### src/rtl/rf_ctrl_pkg.sv
// Register-file writeback control: shared types and constants.
// Used by the arbiter top and the scoreboard.
package rf_ctrl_pkg;

  localparam int NUM_VREG = 16;
  localparam int NUM_SREG = 15;
  localparam int LANES    = 16;
  localparam int XLEN     = 32;

  localparam logic [3:0] PC_IDX      = 4'd15;
  localparam logic [2:0] CMD_VSCALAR = 3'b101;
  localparam logic [2:0] CMD_LOAD    = 3'b000;

  typedef logic [3:0] reg_idx_t;

  typedef logic [LANES-1:0][XLEN-1:0] lane_vec_t;

  typedef struct packed {
    logic      vec;
    logic [2:0] cmd;
    reg_idx_t  dst;
    lane_vec_t data;
  } wb_req_t;

  // A vector-side request with the vscalar command targets a scalar reg.
  function automatic logic tgt_scalar(
    input logic       vec,
    input logic [2:0] cmd
  );
    return !vec || (cmd == CMD_VSCALAR);
  endfunction

  // One-hot scalar mask; index 15 (PC) shifts out to all zeros.
  function automatic logic [NUM_SREG-1:0] smask(
    input reg_idx_t i
  );
    return NUM_SREG'(1) << i;
  endfunction

  function automatic logic [NUM_VREG-1:0] vmask(
    input reg_idx_t i
  );
    return NUM_VREG'(1) << i;
  endfunction

endpackage

### src/rtl/rf_scoreboard.sv
// Busy-bit scoreboard: reserve on issue, release on writeback.
// Also answers read-operand hazard queries.
module rf_scoreboard
  import rf_ctrl_pkg::*;
(
  input  logic                clk,
  input  logic                rst,
  input  logic                issue_valid,
  input  logic                issue_vec,
  input  reg_idx_t            issue_dst,
  output logic                issue_ready,
  input  logic                clr_valid,
  input  logic                clr_scalar,
  input  reg_idx_t            clr_dst,
  input  logic                chk_vec,
  input  reg_idx_t            chk_ra1,
  input  reg_idx_t            chk_ra2,
  output logic                hazard,
  output logic [NUM_SREG-1:0] busy_s,
  output logic [NUM_VREG-1:0] busy_v
);

  logic                issue_free;
  logic [NUM_SREG-1:0] set_s;
  logic [NUM_SREG-1:0] clr_s;
  logic [NUM_VREG-1:0] set_v;
  logic [NUM_VREG-1:0] clr_v;

  // Destination is free when its busy bit is clear; PC is always free.
  always_comb begin
    issue_free = 1'b0;
    if (issue_vec) begin
      issue_free = ~|(busy_v & vmask(issue_dst));
    end else begin
      issue_free = ~|(busy_s & smask(issue_dst));
    end
  end

  assign issue_ready = rst & issue_valid & issue_free;

  // Decode the set and clear masks for this cycle.
  always_comb begin
    set_s = '0;
    set_v = '0;
    clr_s = '0;
    clr_v = '0;
    if (issue_ready) begin
      if (issue_vec) begin
        set_v = vmask(issue_dst);
      end else begin
        set_s = smask(issue_dst);
      end
    end
    if (clr_valid) begin
      if (clr_scalar) begin
        clr_s = smask(clr_dst);
      end else begin
        clr_v = vmask(clr_dst);
      end
    end
  end

  // Busy state; a fresh reservation wins over a release of the same reg.
  always_ff @(posedge clk or negedge rst) begin
    if (!rst) begin
      busy_s <= '0;
      busy_v <= '0;
    end else begin
      busy_s <= (busy_s & ~clr_s) | set_s;
      busy_v <= (busy_v & ~clr_v) | set_v;
    end
  end

  // Hazard when either queried source is reserved.
  always_comb begin
    hazard = 1'b0;
    if (chk_vec) begin
      hazard = |(busy_v & (vmask(chk_ra1) | vmask(chk_ra2)));
    end else begin
      hazard = |(busy_s & (smask(chk_ra1) | smask(chk_ra2)));
    end
  end

endmodule

### src/rtl/regfile_wb_arbiter.sv
// Writeback arbiter between ALU and load unit with a starvation guard.
// Drives a registered register-file write port and the scoreboard.
module regfile_wb_arbiter
  import rf_ctrl_pkg::*;
#(
  parameter int STARVE_LIMIT = 4
) (
  input  logic                clk,
  input  logic                rst,
  input  logic                issue_valid,
  input  logic                issue_vec,
  input  logic [3:0]          issue_dst,
  output logic                issue_ready,
  input  logic                chk_vec,
  input  logic [3:0]          chk_ra1,
  input  logic [3:0]          chk_ra2,
  output logic                hazard,
  input  logic                alu_valid,
  input  logic                alu_vec,
  input  logic [2:0]          alu_cmd,
  input  logic [3:0]          alu_dst,
  input  lane_vec_t           alu_data,
  output logic                alu_ready,
  input  logic                ld_valid,
  input  logic                ld_vec,
  input  logic [3:0]          ld_dst,
  input  lane_vec_t           ld_data,
  output logic                ld_ready,
  output logic                rf_we3,
  output logic [3:0]          rf_ra3,
  output lane_vec_t           rf_wd3,
  output logic                rf_selec_v_s_w,
  output logic [2:0]          rf_cmd,
  output logic [NUM_SREG-1:0] busy_s,
  output logic [NUM_VREG-1:0] busy_v
);

  localparam int CW =
    (STARVE_LIMIT < 1) ? 1 : $clog2(STARVE_LIMIT + 1);
  localparam logic [CW-1:0] LIM = CW'(STARVE_LIMIT);

  logic [CW-1:0] starve_q;
  logic          ld_force;
  logic          alu_gnt;
  logic          ld_gnt;
  wb_req_t       req;
  logic          req_scalar;
  logic          req_wr;

  assign ld_force = ld_valid && (starve_q == LIM);
  assign alu_gnt  = rst && alu_valid && !ld_force;
  assign ld_gnt   = rst && ld_valid && (ld_force || !alu_valid);

  assign alu_ready = alu_gnt;
  assign ld_ready  = ld_gnt;

  // Count consecutive lost cycles of a pending load, saturating.
  always_ff @(posedge clk or negedge rst) begin
    if (!rst) begin
      starve_q <= '0;
    end else if (!ld_valid || ld_gnt) begin
      starve_q <= '0;
    end else if (starve_q != LIM) begin
      starve_q <= starve_q + 1'b1;
    end
  end

  // Select the winning request's fields.
  always_comb begin
    req = '0;
    unique case (1'b1)
      alu_gnt: begin
        req.vec  = alu_vec;
        req.cmd  = alu_cmd;
        req.dst  = alu_dst;
        req.data = alu_data;
      end
      ld_gnt: begin
        req.vec  = ld_vec;
        req.cmd  = CMD_LOAD;
        req.dst  = ld_dst;
        req.data = ld_data;
      end
      default: ;
    endcase
  end

  assign req_scalar = tgt_scalar(req.vec, req.cmd);

  // A grant to scalar PC is swallowed: no write, no busy change.
  assign req_wr = (alu_gnt || ld_gnt) &&
                  !(req_scalar && (req.dst == PC_IDX));

  // Write port register; data fields hold when nothing is written.
  always_ff @(posedge clk or negedge rst) begin
    if (!rst) begin
      rf_we3         <= 1'b0;
      rf_ra3         <= '0;
      rf_wd3         <= '0;
      rf_selec_v_s_w <= 1'b0;
      rf_cmd         <= '0;
    end else begin
      rf_we3 <= req_wr;
      if (req_wr) begin
        rf_ra3         <= req.dst;
        rf_wd3         <= req.data;
        rf_selec_v_s_w <= req.vec;
        rf_cmd         <= req.cmd;
      end
    end
  end

  rf_scoreboard u_sb (
    .clk         (clk),
    .rst         (rst),
    .issue_valid (issue_valid),
    .issue_vec   (issue_vec),
    .issue_dst   (issue_dst),
    .issue_ready (issue_ready),
    .clr_valid   (req_wr),
    .clr_scalar  (req_scalar),
    .clr_dst     (req.dst),
    .chk_vec     (chk_vec),
    .chk_ra1     (chk_ra1),
    .chk_ra2     (chk_ra2),
    .hazard      (hazard),
    .busy_s      (busy_s),
    .busy_v      (busy_v)
  );

endmodule

### config.mk
export PLATFORM = asap7
export DESIGN_NAME = regfile_wb_arbiter
export DESIGN_NICKNAME = d
export VERILOG_FILES = /design/src/rtl/rf_ctrl_pkg.sv /design/src/rtl/rf_scoreboard.sv /design/src/rtl/regfile_wb_arbiter.sv
export SDC_FILE = /design/constraint.sdc
export NUM_CORES = 1
export LEC_CHECK = 0
export BUFFER_PORTS_ARGS = -buffer_cell BUFx4_ASAP7_75t_R
export CORE_AREA = 1 1 53.9 54.1
export CORNER = TC
export DETAILED_ROUTE_END_ITERATION = 8
export DIE_AREA = 0 0 54.9 55.1
export GPL_TIMING_DRIVEN = 0
export HOLD_SLACK_MARGIN = 8.0
export PLACE_DENSITY = 0.36
export SYNTH_ARGS = -nofsm -noshare
export SYNTH_HDL_FRONTEND = slang
export SYNTH_SLANG_ARGS = --single-unit
### constraint.sdc
# times in ps, capacitances in fF
create_clock -name clk -period 700 [get_ports clk]
set_clock_uncertainty 15 [all_clocks]
set_input_delay 105 -clock clk [delete_from_list [all_inputs] [get_ports clk]]
set_output_delay 105 -clock clk [all_outputs]
set_load 1 [all_outputs]
==> results.md, run 1 <==
* Die area at 3025 um^2
* DIE HEIGHT at 55.10 um
* CP startpoint kind: input pin
* Maximum clock frequency at 1459 MHz
* DRT Pass-1 Iters at 4
* Worst setup path endpoint: alu_ready
* Initial core utilization at 0.1638
* Final-report max-slew violation count at 0
* First-pass GRT wire length at 35,820 um
* H-tree depth at 2
* Max stage delay on crit path at 74 ps
* Avg Inst Size Synth at 0.1437 um^2
* Slew Limit Headroom at 0.01259
* Required @ worst endpoint at 580 ps
* Max Root-Sink Buffers at 3
* Synth Flop Type: DFFASRHQNx1
* Pwr Total at 2.826 mW
* Horiz. Die Dim at 54.90 um
* Routability cong. at 0.6203
* Most common cell in the netlist: INVx1
* Largest cells by area after synthesis: DFFASRHQNx1, AO22x1, AO21x1
* Max VDD drop at 1.829 mV
* WL final at 28,500 um
* Setup-failing EPs final at 0
* Antenna-violating nets left at 0
* Most frequent CP cell: BUFx24
* Ys Warns at 1
* Flop2flop setup slack at 234 ps
* Post-route minimum period at 685.3 ps
* Remaining Overflow, GRT at 0
* Nets at 6,464
* FF+latch count, synth at 555
* Worst setup path class: input pin to output pin
* Cell Rows at 196
* Reg2Reg Launch Point: starve_q[1]
* Top Ports at 1,612
* Hold/Removal Path Class: input pin to asynchronous set/reset pin
* Gr usage total at 0.1081
* CP Capture Type: output pin
* Status: completed
* Clock transition at the registers of the reported paths at 15 ps
* Vias in the first global route at 38,013
* Critical R2R Capture: rf_wd3[402]
* Avg WL per Cell at 4.733 um
* Critical path peak fanout at 72
* Power density cells at 4098 nW/um^2
* Leak pwr at 600.2 nW
* Ys async rst share at 1.000
* Seq/Total Area, Yosys at 0.4592
* Netlist Area Pre-Place at 458.1 um^2
* Share of layout cells above drive strength 1 at 0.5033
* Cell accounting for the most synthesized area: DFFASRHQNx1
* CTS root buf: BUFx16f
* RSZ-0062 raised after global routing: false
* Clk sinks at 555
* Core Region at 2798 um^2
* DRT iter0 DRCs at 669
* CP Cell Sequence: BUFx2 > BUFx12 > BUFx24 > BUFx24 > BUFx24 > BUFx6f > AND2x4 > OA31x2 > BUFx6f > BUFx3 > BUFx4
* Layout fillers at 12,934
* Vias/cell at 7.161
* Layout overhead on the synthesized area at 50.54%
* Area occupied by multi-input gates at 199.4 um^2
* Worst Path Arrival at 565 ps
* Largest net degree at the start of global routing at 92
* Synth cell count leaders: INVx1, DFFASRHQNx1, AO22x1
* Diodes inserted at 0
* CTS tree: built
* IO buf count at 1,608
* Cells after Synth at 3,188
* Final HPWL DP at 24,530 um
* Flip-flop and latch area at 210.4 um^2
* Worst R2R Path Depth at 11
* Fin util at 0.2465
* Yosys cell types at 39
* Crit path from: rst
* Total CTS buffers at 39
* Via count at 43,121
* Max-Cap Viols at 0
* Slowest-stage cell, CP: BUFx24
* Final hold violations at 0
* Post-synth top area share at 0.4592
* Residual DRC at 0
* Tcrit/Tclk final at 0.9790
* Clock Latency Late Sink at 91 ps
* Worst slew pin tran at 316.0 ps
-- cell usage in the layout, fill, tap and decap left out, drive strengths merged --
cell       instances
AND2             539
AND3              14
AND4               8
AND5               1
AO21             550
AO22             513
AO221              4
AO31               1
AO32              15
AO33               1
AOI21             24
AOI22              8
AOI221             1
BUF             1922
CKINVDC            2
DFFASRHQN        555
INV              600
NAND2             23
NAND3              2
NOR2              12
OA21              14
OA211              3
OA22              11
OA222              2
OA31               2
OA33               8
OAI21              3
OR2               11
OR3               16
OR4               11
TIEHI            555
XOR2               1
-- sequential cells by signal, summed over array words and instances, names as in the netlist --
| register | flops |
|---|---|
| rf_selec_v_s_w | 1 |
| rf_ra3 | 4 |
| rf_cmd | 3 |
| u_sb.busy_s | 15 |
| rf_we3 | 1 |
| starve_q | 3 |
| u_sb.busy_v | 16 |
| rf_wd3 | 512 |
-- worst max-delay path, delay by kind of cell --
kind / cells / cell delay [ps]
simple gates: 1 / 21
compound gates: 1 / 27
buf+inv: 9 / 318
-- timing repair --
action | 4_1_cts | 5_1_grt
hold buffers | 6 | 0
endpoints found under the hold margin | 82 | 0
gates cloned | 2 | 2
setup buffers | 0 | 2
pin swaps | 0 | 0
endpoints found under the setup margin | 2 | 35
-- metal layers --
metal  global-route usage  vias up  wire length, um
M7                      0        -                0
M6                      0        0                4
M5                0.06512        8             3019
M4                0.07079     1080             3906
M3                 0.1776     3225            10980
M2                 0.2290    24330            10590
M1                      -    14478                -
-- through the flow --
step | std cells | hold slack [ps] | setup WS [ps] | setup TNS, ps | instance area (um^2)
final | 6022 | 37.07 | 14.71 | 0 | 689.7
after global routing | 6022 | 26.74 | 3.433 | 0 | 689.7
after CTS | 6019 | 14.27 | 20.56 | 0 | 688.5
after detailed placement | 5946 | 54.53 | -71.41 | -26391 | 666.4
after global placement | 5940 | 53.77 | -648.5 | -380328 | 663.7
after floorplan | 3742 | 55.29 | 280.3 | 0 | 482.4
-- area by class of cell --
cell class / count / area share
plain buffers: 242 / 0.03245
clock buffers: 53 / 0.02826
clock inverters: 12 / 0.002051
inverters: 590 / 0.03748
multi-input cells: 1798 / 0.2891
flip-flops and latches: 555 / 0.3050
well taps: 590 / 0.02495
tie cells: 555 / 0.03520
repair buffers: 1627 / 0.2455
-- power breakdown --
group,leakage (nW),switching [mW],internal [mW]
combinational,481,0.449,0.520
sequential,86.7,0.0451,0.788
clock,32.6,0.393,0.630
-- worst min-delay path by stage --
stage                     slack (ps)  depth (start not counted)     endpoint
after global placement            54                          2    rf_cmd[1]
after global routing              27                          3  rf_wd3[285]
after detailed placement          55                          2  rf_wd3[481]
final                             37                          3  rf_wd3[225]
after floorplan                   55                          2    rf_cmd[0]
after CTS                         14                          3  starve_q[1]
-- cell families (layout without fill, tap and decap cells) --
family / Yosys count / count (layout) / share of synthesized area
flops: 555 / 555 / 0.4592
xor+xnor: 1 / 1 / 0.0003501
other cells: 1 / 555 / 0.00009547
buf+inv: 834 / 2524 / 0.1055
compound gates: 1160 / 1160 / 0.2858
simple gates: 637 / 637 / 0.1490
Power figures use the tool's default switching activity.
==> run 2, diff against run 1 <==
Settings changed: CTS_BUF_LIST set to BUFx8_ASAP7_75t_R BUFx16f_ASAP7_75t_R.
==> results.md, run 2 (same netlist as run 1, synthesis figures left out) <==
* Via count at 43,122 (+0.0023%)
* Die area at 3025 um^2 (unchanged)
* Antenna-violating nets left at 0 (unchanged)
* Worst slew pin tran at 329.8 ps (+13.82 ps)
* Top Ports at 1,612 (unchanged)
* Clock transition at the registers of the reported paths at 20 ps (+5 ps)
* Horiz. Die Dim at 54.90 um (unchanged)
* IO buf count at 1,608 (unchanged)
* Post-Place Cells at 5,946 (unchanged)
* Violated checks: slew limit
* RSZ-0062 raised after global routing: false
* CTS root buf: BUFx16f
* Max VDD drop at 1.607 mV (-12%)
* Crit path from: rst
* Cell Rows at 196 (unchanged)
* Max-Cap Viols at 0 (unchanged)
* Commonest non-fill, non-tap cell in the layout: BUFx4
* WL final at 28,500 um (about the same)
* H-tree depth at 2 (unchanged)
* First-pass GRT wire length at 35,820 um (about the same)
* Worst R2R Path Depth at 11 (unchanged)
* Hold/Removal Path Class: input pin to register
* Avg WL per Cell at 4.736 um (about the same)
* Critical R2R Capture: rf_wd3[402]
* Final-report max-slew violation count at 18 (+18)
* DRT Pass-1 Iters at 4 (unchanged)
* Total CTS buffers at 39 (unchanged)
* Final hold violations at 0 (unchanged)
* Initial core utilization at 0.1638 (unchanged)
* Routability cong. at 0.6203 (unchanged)
* Post-route minimum period at 677.3 ps (-7.957 ps)
* Gr usage total at 0.1081 (about the same)
* CP Capture Type: output pin
* Setup TNS at 0 ps (unchanged)
* Top Registers: rf_wd3 x512, u_sb.busy_v x16, u_sb.busy_s x15
* Layout overhead on the synthesized area at 49.42%
* Leak pwr at 591.3 nW (-1.5%)
* Critical path peak fanout at 72 (unchanged)
* Power density cells at 3853 nW/um^2 (-6.0%)
* Tcrit/Tclk final at 0.9676 (-0.01137)
* DRT iter0 DRCs at 761 (+14%)
* Max Root-Sink Buffers at 3 (unchanged)
* Setup-failing EPs final at 0 (unchanged)
* Core Region at 2798 um^2 (unchanged)
* Top reg by flops: rf_wd3
* Status: finished with violations
* Worst setup path endpoint: alu_ready
* Residual DRC at 0 (unchanged)
* Diodes inserted at 0 (unchanged)
* Worst Path Arrival at 557 ps (-8 ps)
* CP startpoint kind: input pin
* Reg2Reg Launch Point: starve_q[1]
* Final HPWL DP at 24,530 um (unchanged)
* Vias in the first global route at 37,967 (-0.12%)
* Required @ worst endpoint at 580 ps (about the same)
* Nets at 6,461 (-0.046%)
* Remaining Overflow, GRT at 0 (unchanged)
* Clk sinks at 555 (unchanged)
* Slew Limit Headroom at -0.03061 (-0.04320)
* CTS tree: built
* DIE HEIGHT at 55.10 um (unchanged)
* Largest net degree at the start of global routing at 92 (unchanged)
* Vias/cell at 7.164 (about the same)
* Clock Latency Late Sink at 87 ps (-4 ps)
* Share of layout cells above drive strength 1 at 0.5027 (-0.0006429)
* Most frequent cells in the layout: BUFx4, INVx1, DFFASRHQNx1, TIEHIx1, AO22x1
* Maximum clock frequency at 1476 MHz (+1.2%)
* Largest register FFs at 512 (unchanged)
* Worst setup path class: input pin to output pin
* Non-filler cells in the finished layout at 6,019 (-0.050%)
* Flop2flop setup slack at 232 ps (-2 ps)
-- run 2: changes by cell type in the layout (fill, tap and decap cells not counted), sizes merged --
cell / before / now
INV: 600 / 606
BUF: 1922 / 1913
-- run 2: final cells by class --
| type | instances | area, um^2 |
|---|---|---|
| Tie cell | 555 | 24.28 |
| Inverter | 590 | 25.85 |
| Tap cell | 590 | 17.20 |
| Clock inverter | 18 | 1.764 |
| Clock buffer | 47 | 14.20 |
| Fill cell | 12951 | 2113 |
| Timing Repair Buffer | 1624 | 169.1 |
| Multi-Input combinational cell | 1798 | 199.4 |
| Buffer | 242 | 22.38 |
| Sequential cell | 555 | 210.4 |
-- run 2: metrics by stage --
stage	utilization	hold slack, ps	setup slack (ps)	power [mW]	instance area (um^2)
finish	0.2447	29.99	22.67	2.637	684.5
global route	0.2447	18.73	0.02820	2.744	684.5
CTS	0.2443	9.780	20.75	2.670	683.4
detailed placement	0.2382	54.53	-71.41	1.828	666.4
global placement	0.2372	53.77	-648.5	1.831	663.7
floorplan	-	55.29	280.3	1.281	482.4
-- run 2: worst min path at each step --
stage	from	to	slack, ps	depth (start not counted)
detailed placement	rf_wd3[481]	rf_wd3[481]	55	2
finish	alu_cmd[2]	rf_cmd[2]	30	2
global route	alu_cmd[0]	rf_cmd[0]	19	2
floorplan	rf_cmd[0]	rf_cmd[0]	55	2
global placement	rf_cmd[1]	rf_cmd[1]	54	2
CTS	alu_cmd[1]	rf_cmd[1]	10	2
-- run 2: what timing repair did --
item                                    CTS  global route
gates cloned                              2             2
hold buffers                              3             0
setup buffers                             0             2
endpoints found under the hold margin    78             0
endpoints found under the setup margin    2            92
-- run 2: routing by layer --
| layer | track usage | share of wire | vias to the layer above | routed length, um |
|---|---|---|---|---|
| M1 | - | - | 14472 | - |
| M6 | 0 | 0 | 0 | 0 |
| M3 | 0.1772 | 0.38 | 3242 | 10960 |
| M2 | 0.2288 | 0.37 | 24321 | 10520 |
| M4 | 0.07118 | 0.14 | 1083 | 3980 |
| M7 | 0 | 0 | - | 0 |
| M5 | 0.06556 | 0.11 | 4 | 3039 |
-- run 2: power breakdown --
part | switching [mW] | total, mW | internal [mW]
logic | 0.449 | 0.970 | 0.520
clock network | 0.393 | 0.834 | 0.441
registers | 0.0450 | 0.833 | 0.788
total | 0.888 | 2.64 | 1.75
-- run 2: critical path: stages --
cell and delay, ps:
BUFx2 16, BUFx12 26, BUFx24 30, BUFx24 35, BUFx24 72, BUFx6f 26, AND2x4 21, OA31x2 27
BUFx6f 23, BUFx3 42, BUFx4 44
==> run 3, diff against run 2 <==
Settings changed: CORE_AREA 1 1 53.9 54.1 to 1 1 54.3 54.5, DIE_AREA 0 0 54.9 55.1 to 0 0 55.3 55.5, PLACE_DENSITY 0.36 to 0.35.
==> results.md, run 3 (same netlist as run 1, synthesis figures left out) <==
* Worst slew pin tran at 309.3 ps (-20.52 ps)
* Clk sinks at 555 (unchanged)
* Top Registers: rf_wd3 x512, u_sb.busy_v x16, u_sb.busy_s x15
* Top reg by flops: rf_wd3
* Routability cong. at 0.6140 (-1.0%)
* Slew Limit Headroom at 0.03351 (+0.06412)
* Antenna-violating nets left at 0 (unchanged)
* CTS tree: built
* Clock Latency Late Sink at 90 ps (+3 ps)
* Vias/cell at 7.067 (-1.4%)
* Total CTS buffers at 40 (+2.6%)
* Tcrit/Tclk final at 0.9815 (+0.01389)
* Pwr Total at 2.669 mW (+1.2%)
* Horiz. Die Dim at 55.30 um (+0.73%)
* Nets at 6,466 (+0.077%)
* Critical path peak fanout at 62 (-14%)
* Fin area at 686.0 um^2 (+0.22%)
* Cell Rows at 197 (+0.51%)
* Largest register FFs at 512 (unchanged)
* Post-route minimum period at 687.1 ps (+9.725 ps)
* IO buf count at 1,608 (unchanged)
* Avg WL per Cell at 4.638 um (-2.1%)
* Initial core utilization at 0.1618 (-0.001988)
* Commonest non-fill, non-tap cell in the layout: BUFx4
* CP Capture Type: output pin
* Share of layout cells above drive strength 1 at 0.5035 (+0.0008231)
* Die area at 3069 um^2 (+1.5%)
* Final HPWL DP at 23,930 um (-2.4%)
* Clock transition at the registers of the reported paths at 15 ps (-5 ps)
* Final-report max-slew violation count at 0 (-18)
* Final hold violations at 0 (unchanged)
* Worst Path Arrival at 567 ps (+10 ps)
* Most frequent cells in the layout: BUFx4, INVx1, DFFASRHQNx1, TIEHIx1, AO22x1
* Gr usage total at 0.1047 (-0.003357)
* Maximum clock frequency at 1455 MHz (-1.4%)
* Top Ports at 1,612 (unchanged)
* First-pass GRT wire length at 35,470 um (-0.97%)
* Diodes inserted at 0 (unchanged)
* M2 Routed Length at 10,220 um (-2.9%)
* Non-filler cells in the finished layout at 6,031 (+0.20%)
* RSZ-0062 raised after global routing: false
* Required @ worst endpoint at 580 ps (about the same)
* Power density cells at 3891 nW/um^2 (+0.98%)
* Remaining Overflow, GRT at 0 (unchanged)
* H-tree depth at 2 (unchanged)
* DRT iter0 DRCs at 801 (+5.3%)
* Leak pwr at 593.3 nW (+0.33%)
* WL M3 at 11,230 um (+2.4%)
* CP startpoint kind: input pin
* Status: completed
* Routed wl M4 at 3965 um (-0.38%)
* Via count at 42,624 (-1.2%)
* Cell area after placement at 666.5 um^2 (about the same)
* Worst setup path class: input pin to output pin
* CTS root buf: BUFx16f
* Largest net degree at the start of global routing at 93 (+1.1%)
* DRT Pass-1 Iters at 4 (unchanged)
* Post-Place Cells at 5,949 (+0.050%)
* DIE HEIGHT at 55.50 um (+0.73%)
* Residual DRC at 0 (unchanged)
* WL final at 27,970 um (-1.9%)
* Core Region at 2832 um^2 (+1.2%)
* Max VDD drop at 1.862 mV (+16%)
* Vias in the first global route at 38,242 (+0.72%)
* Max Root-Sink Buffers at 3 (unchanged)
* Hold/Removal Path Class: input pin to asynchronous set/reset pin
* Max-Cap Viols at 0 (unchanged)
* Setup-failing EPs final at 0 (unchanged)
* Layout overhead on the synthesized area at 49.74%
run 3: cell type report:
class / instances / area (um^2)
timing repair buffer: 1626 / 169.3
clock buffer: 53 / 15.25
clock inverter: 17 / 1.837
fill: 13159 / 2146
tie: 555 / 24.28
buffer: 244 / 22.48
multi-input combinational: 1798 / 199.4
inverter: 590 / 25.85
tap: 593 / 17.29
sequential: 555 / 210.4
run 3: power breakdown:
part	total (mW)	switching (mW)	internal (mW)
Sequential	0.834	0.0453	0.788
Combinational	0.967	0.446	0.520
Clock	0.868	0.397	0.471
Total	2.67	0.889	1.78
run 3: worst max-delay path, cell delays in order:
cell,delay (ps)
BUFx2,17
BUFx12,25
BUFx24,27
BUFx24,76
BUFx6f,29
AND2x4,21
OA31x2,26
BUFx6f,24
BUFx2,43
BUFx2,46
BUFx4,35
run 3: through the flow:
stage | hold slack (ps) | setup TNS (ps) | setup slack (ps) | utilization
CTS | 12.84 | 0 | 10.21 | 0.2416
floorplan | 55.29 | 0 | 280.3 | -
global route | 22.99 | 0 | 11.68 | 0.2422
detailed placement | 54.02 | -24692 | -72.63 | 0.2354
finish | 36.18 | 0 | 12.94 | 0.2422
global placement | 53.61 | -421915 | -720.2 | 0.2344
run 3: final timing paths:
kind                             startpoint          end  slack (ps)  cells after the start
worst max-delay path                    rst    alu_ready          13                     11
worst min register to register    rf_cmd[0]    rf_cmd[0]          54                      2
max in group asynchronous               rst  rf_wd3[402]         313                      7
worst max register to register  starve_q[1]  rf_wd3[397]         231                     11
worst min-delay path                    rst  rf_wd3[210]          36                      3
min in group clk                 alu_cmd[0]    rf_cmd[0]          36                      2
run 3: repair_timing:
item / in CTS / in global routing
hold buffers: 4 / 0
resized for setup: 0 / 1
endpoints found under the hold margin: 44 / 0
cloned: 1 / 2
setup buffers: 0 / 3
endpoints found under the setup margin: 2 / 249
run 3: per-layer routing:
metal  GRT usage  up-vias  part of all wire
M7             0        -           0.00014
M5       0.05536        8             0.091
M4       0.07520     1043              0.14
M3        0.1789     3000              0.40
M2        0.2140    24083              0.37
M6     0.0004355        4           0.00050
M1             -    14486                 -
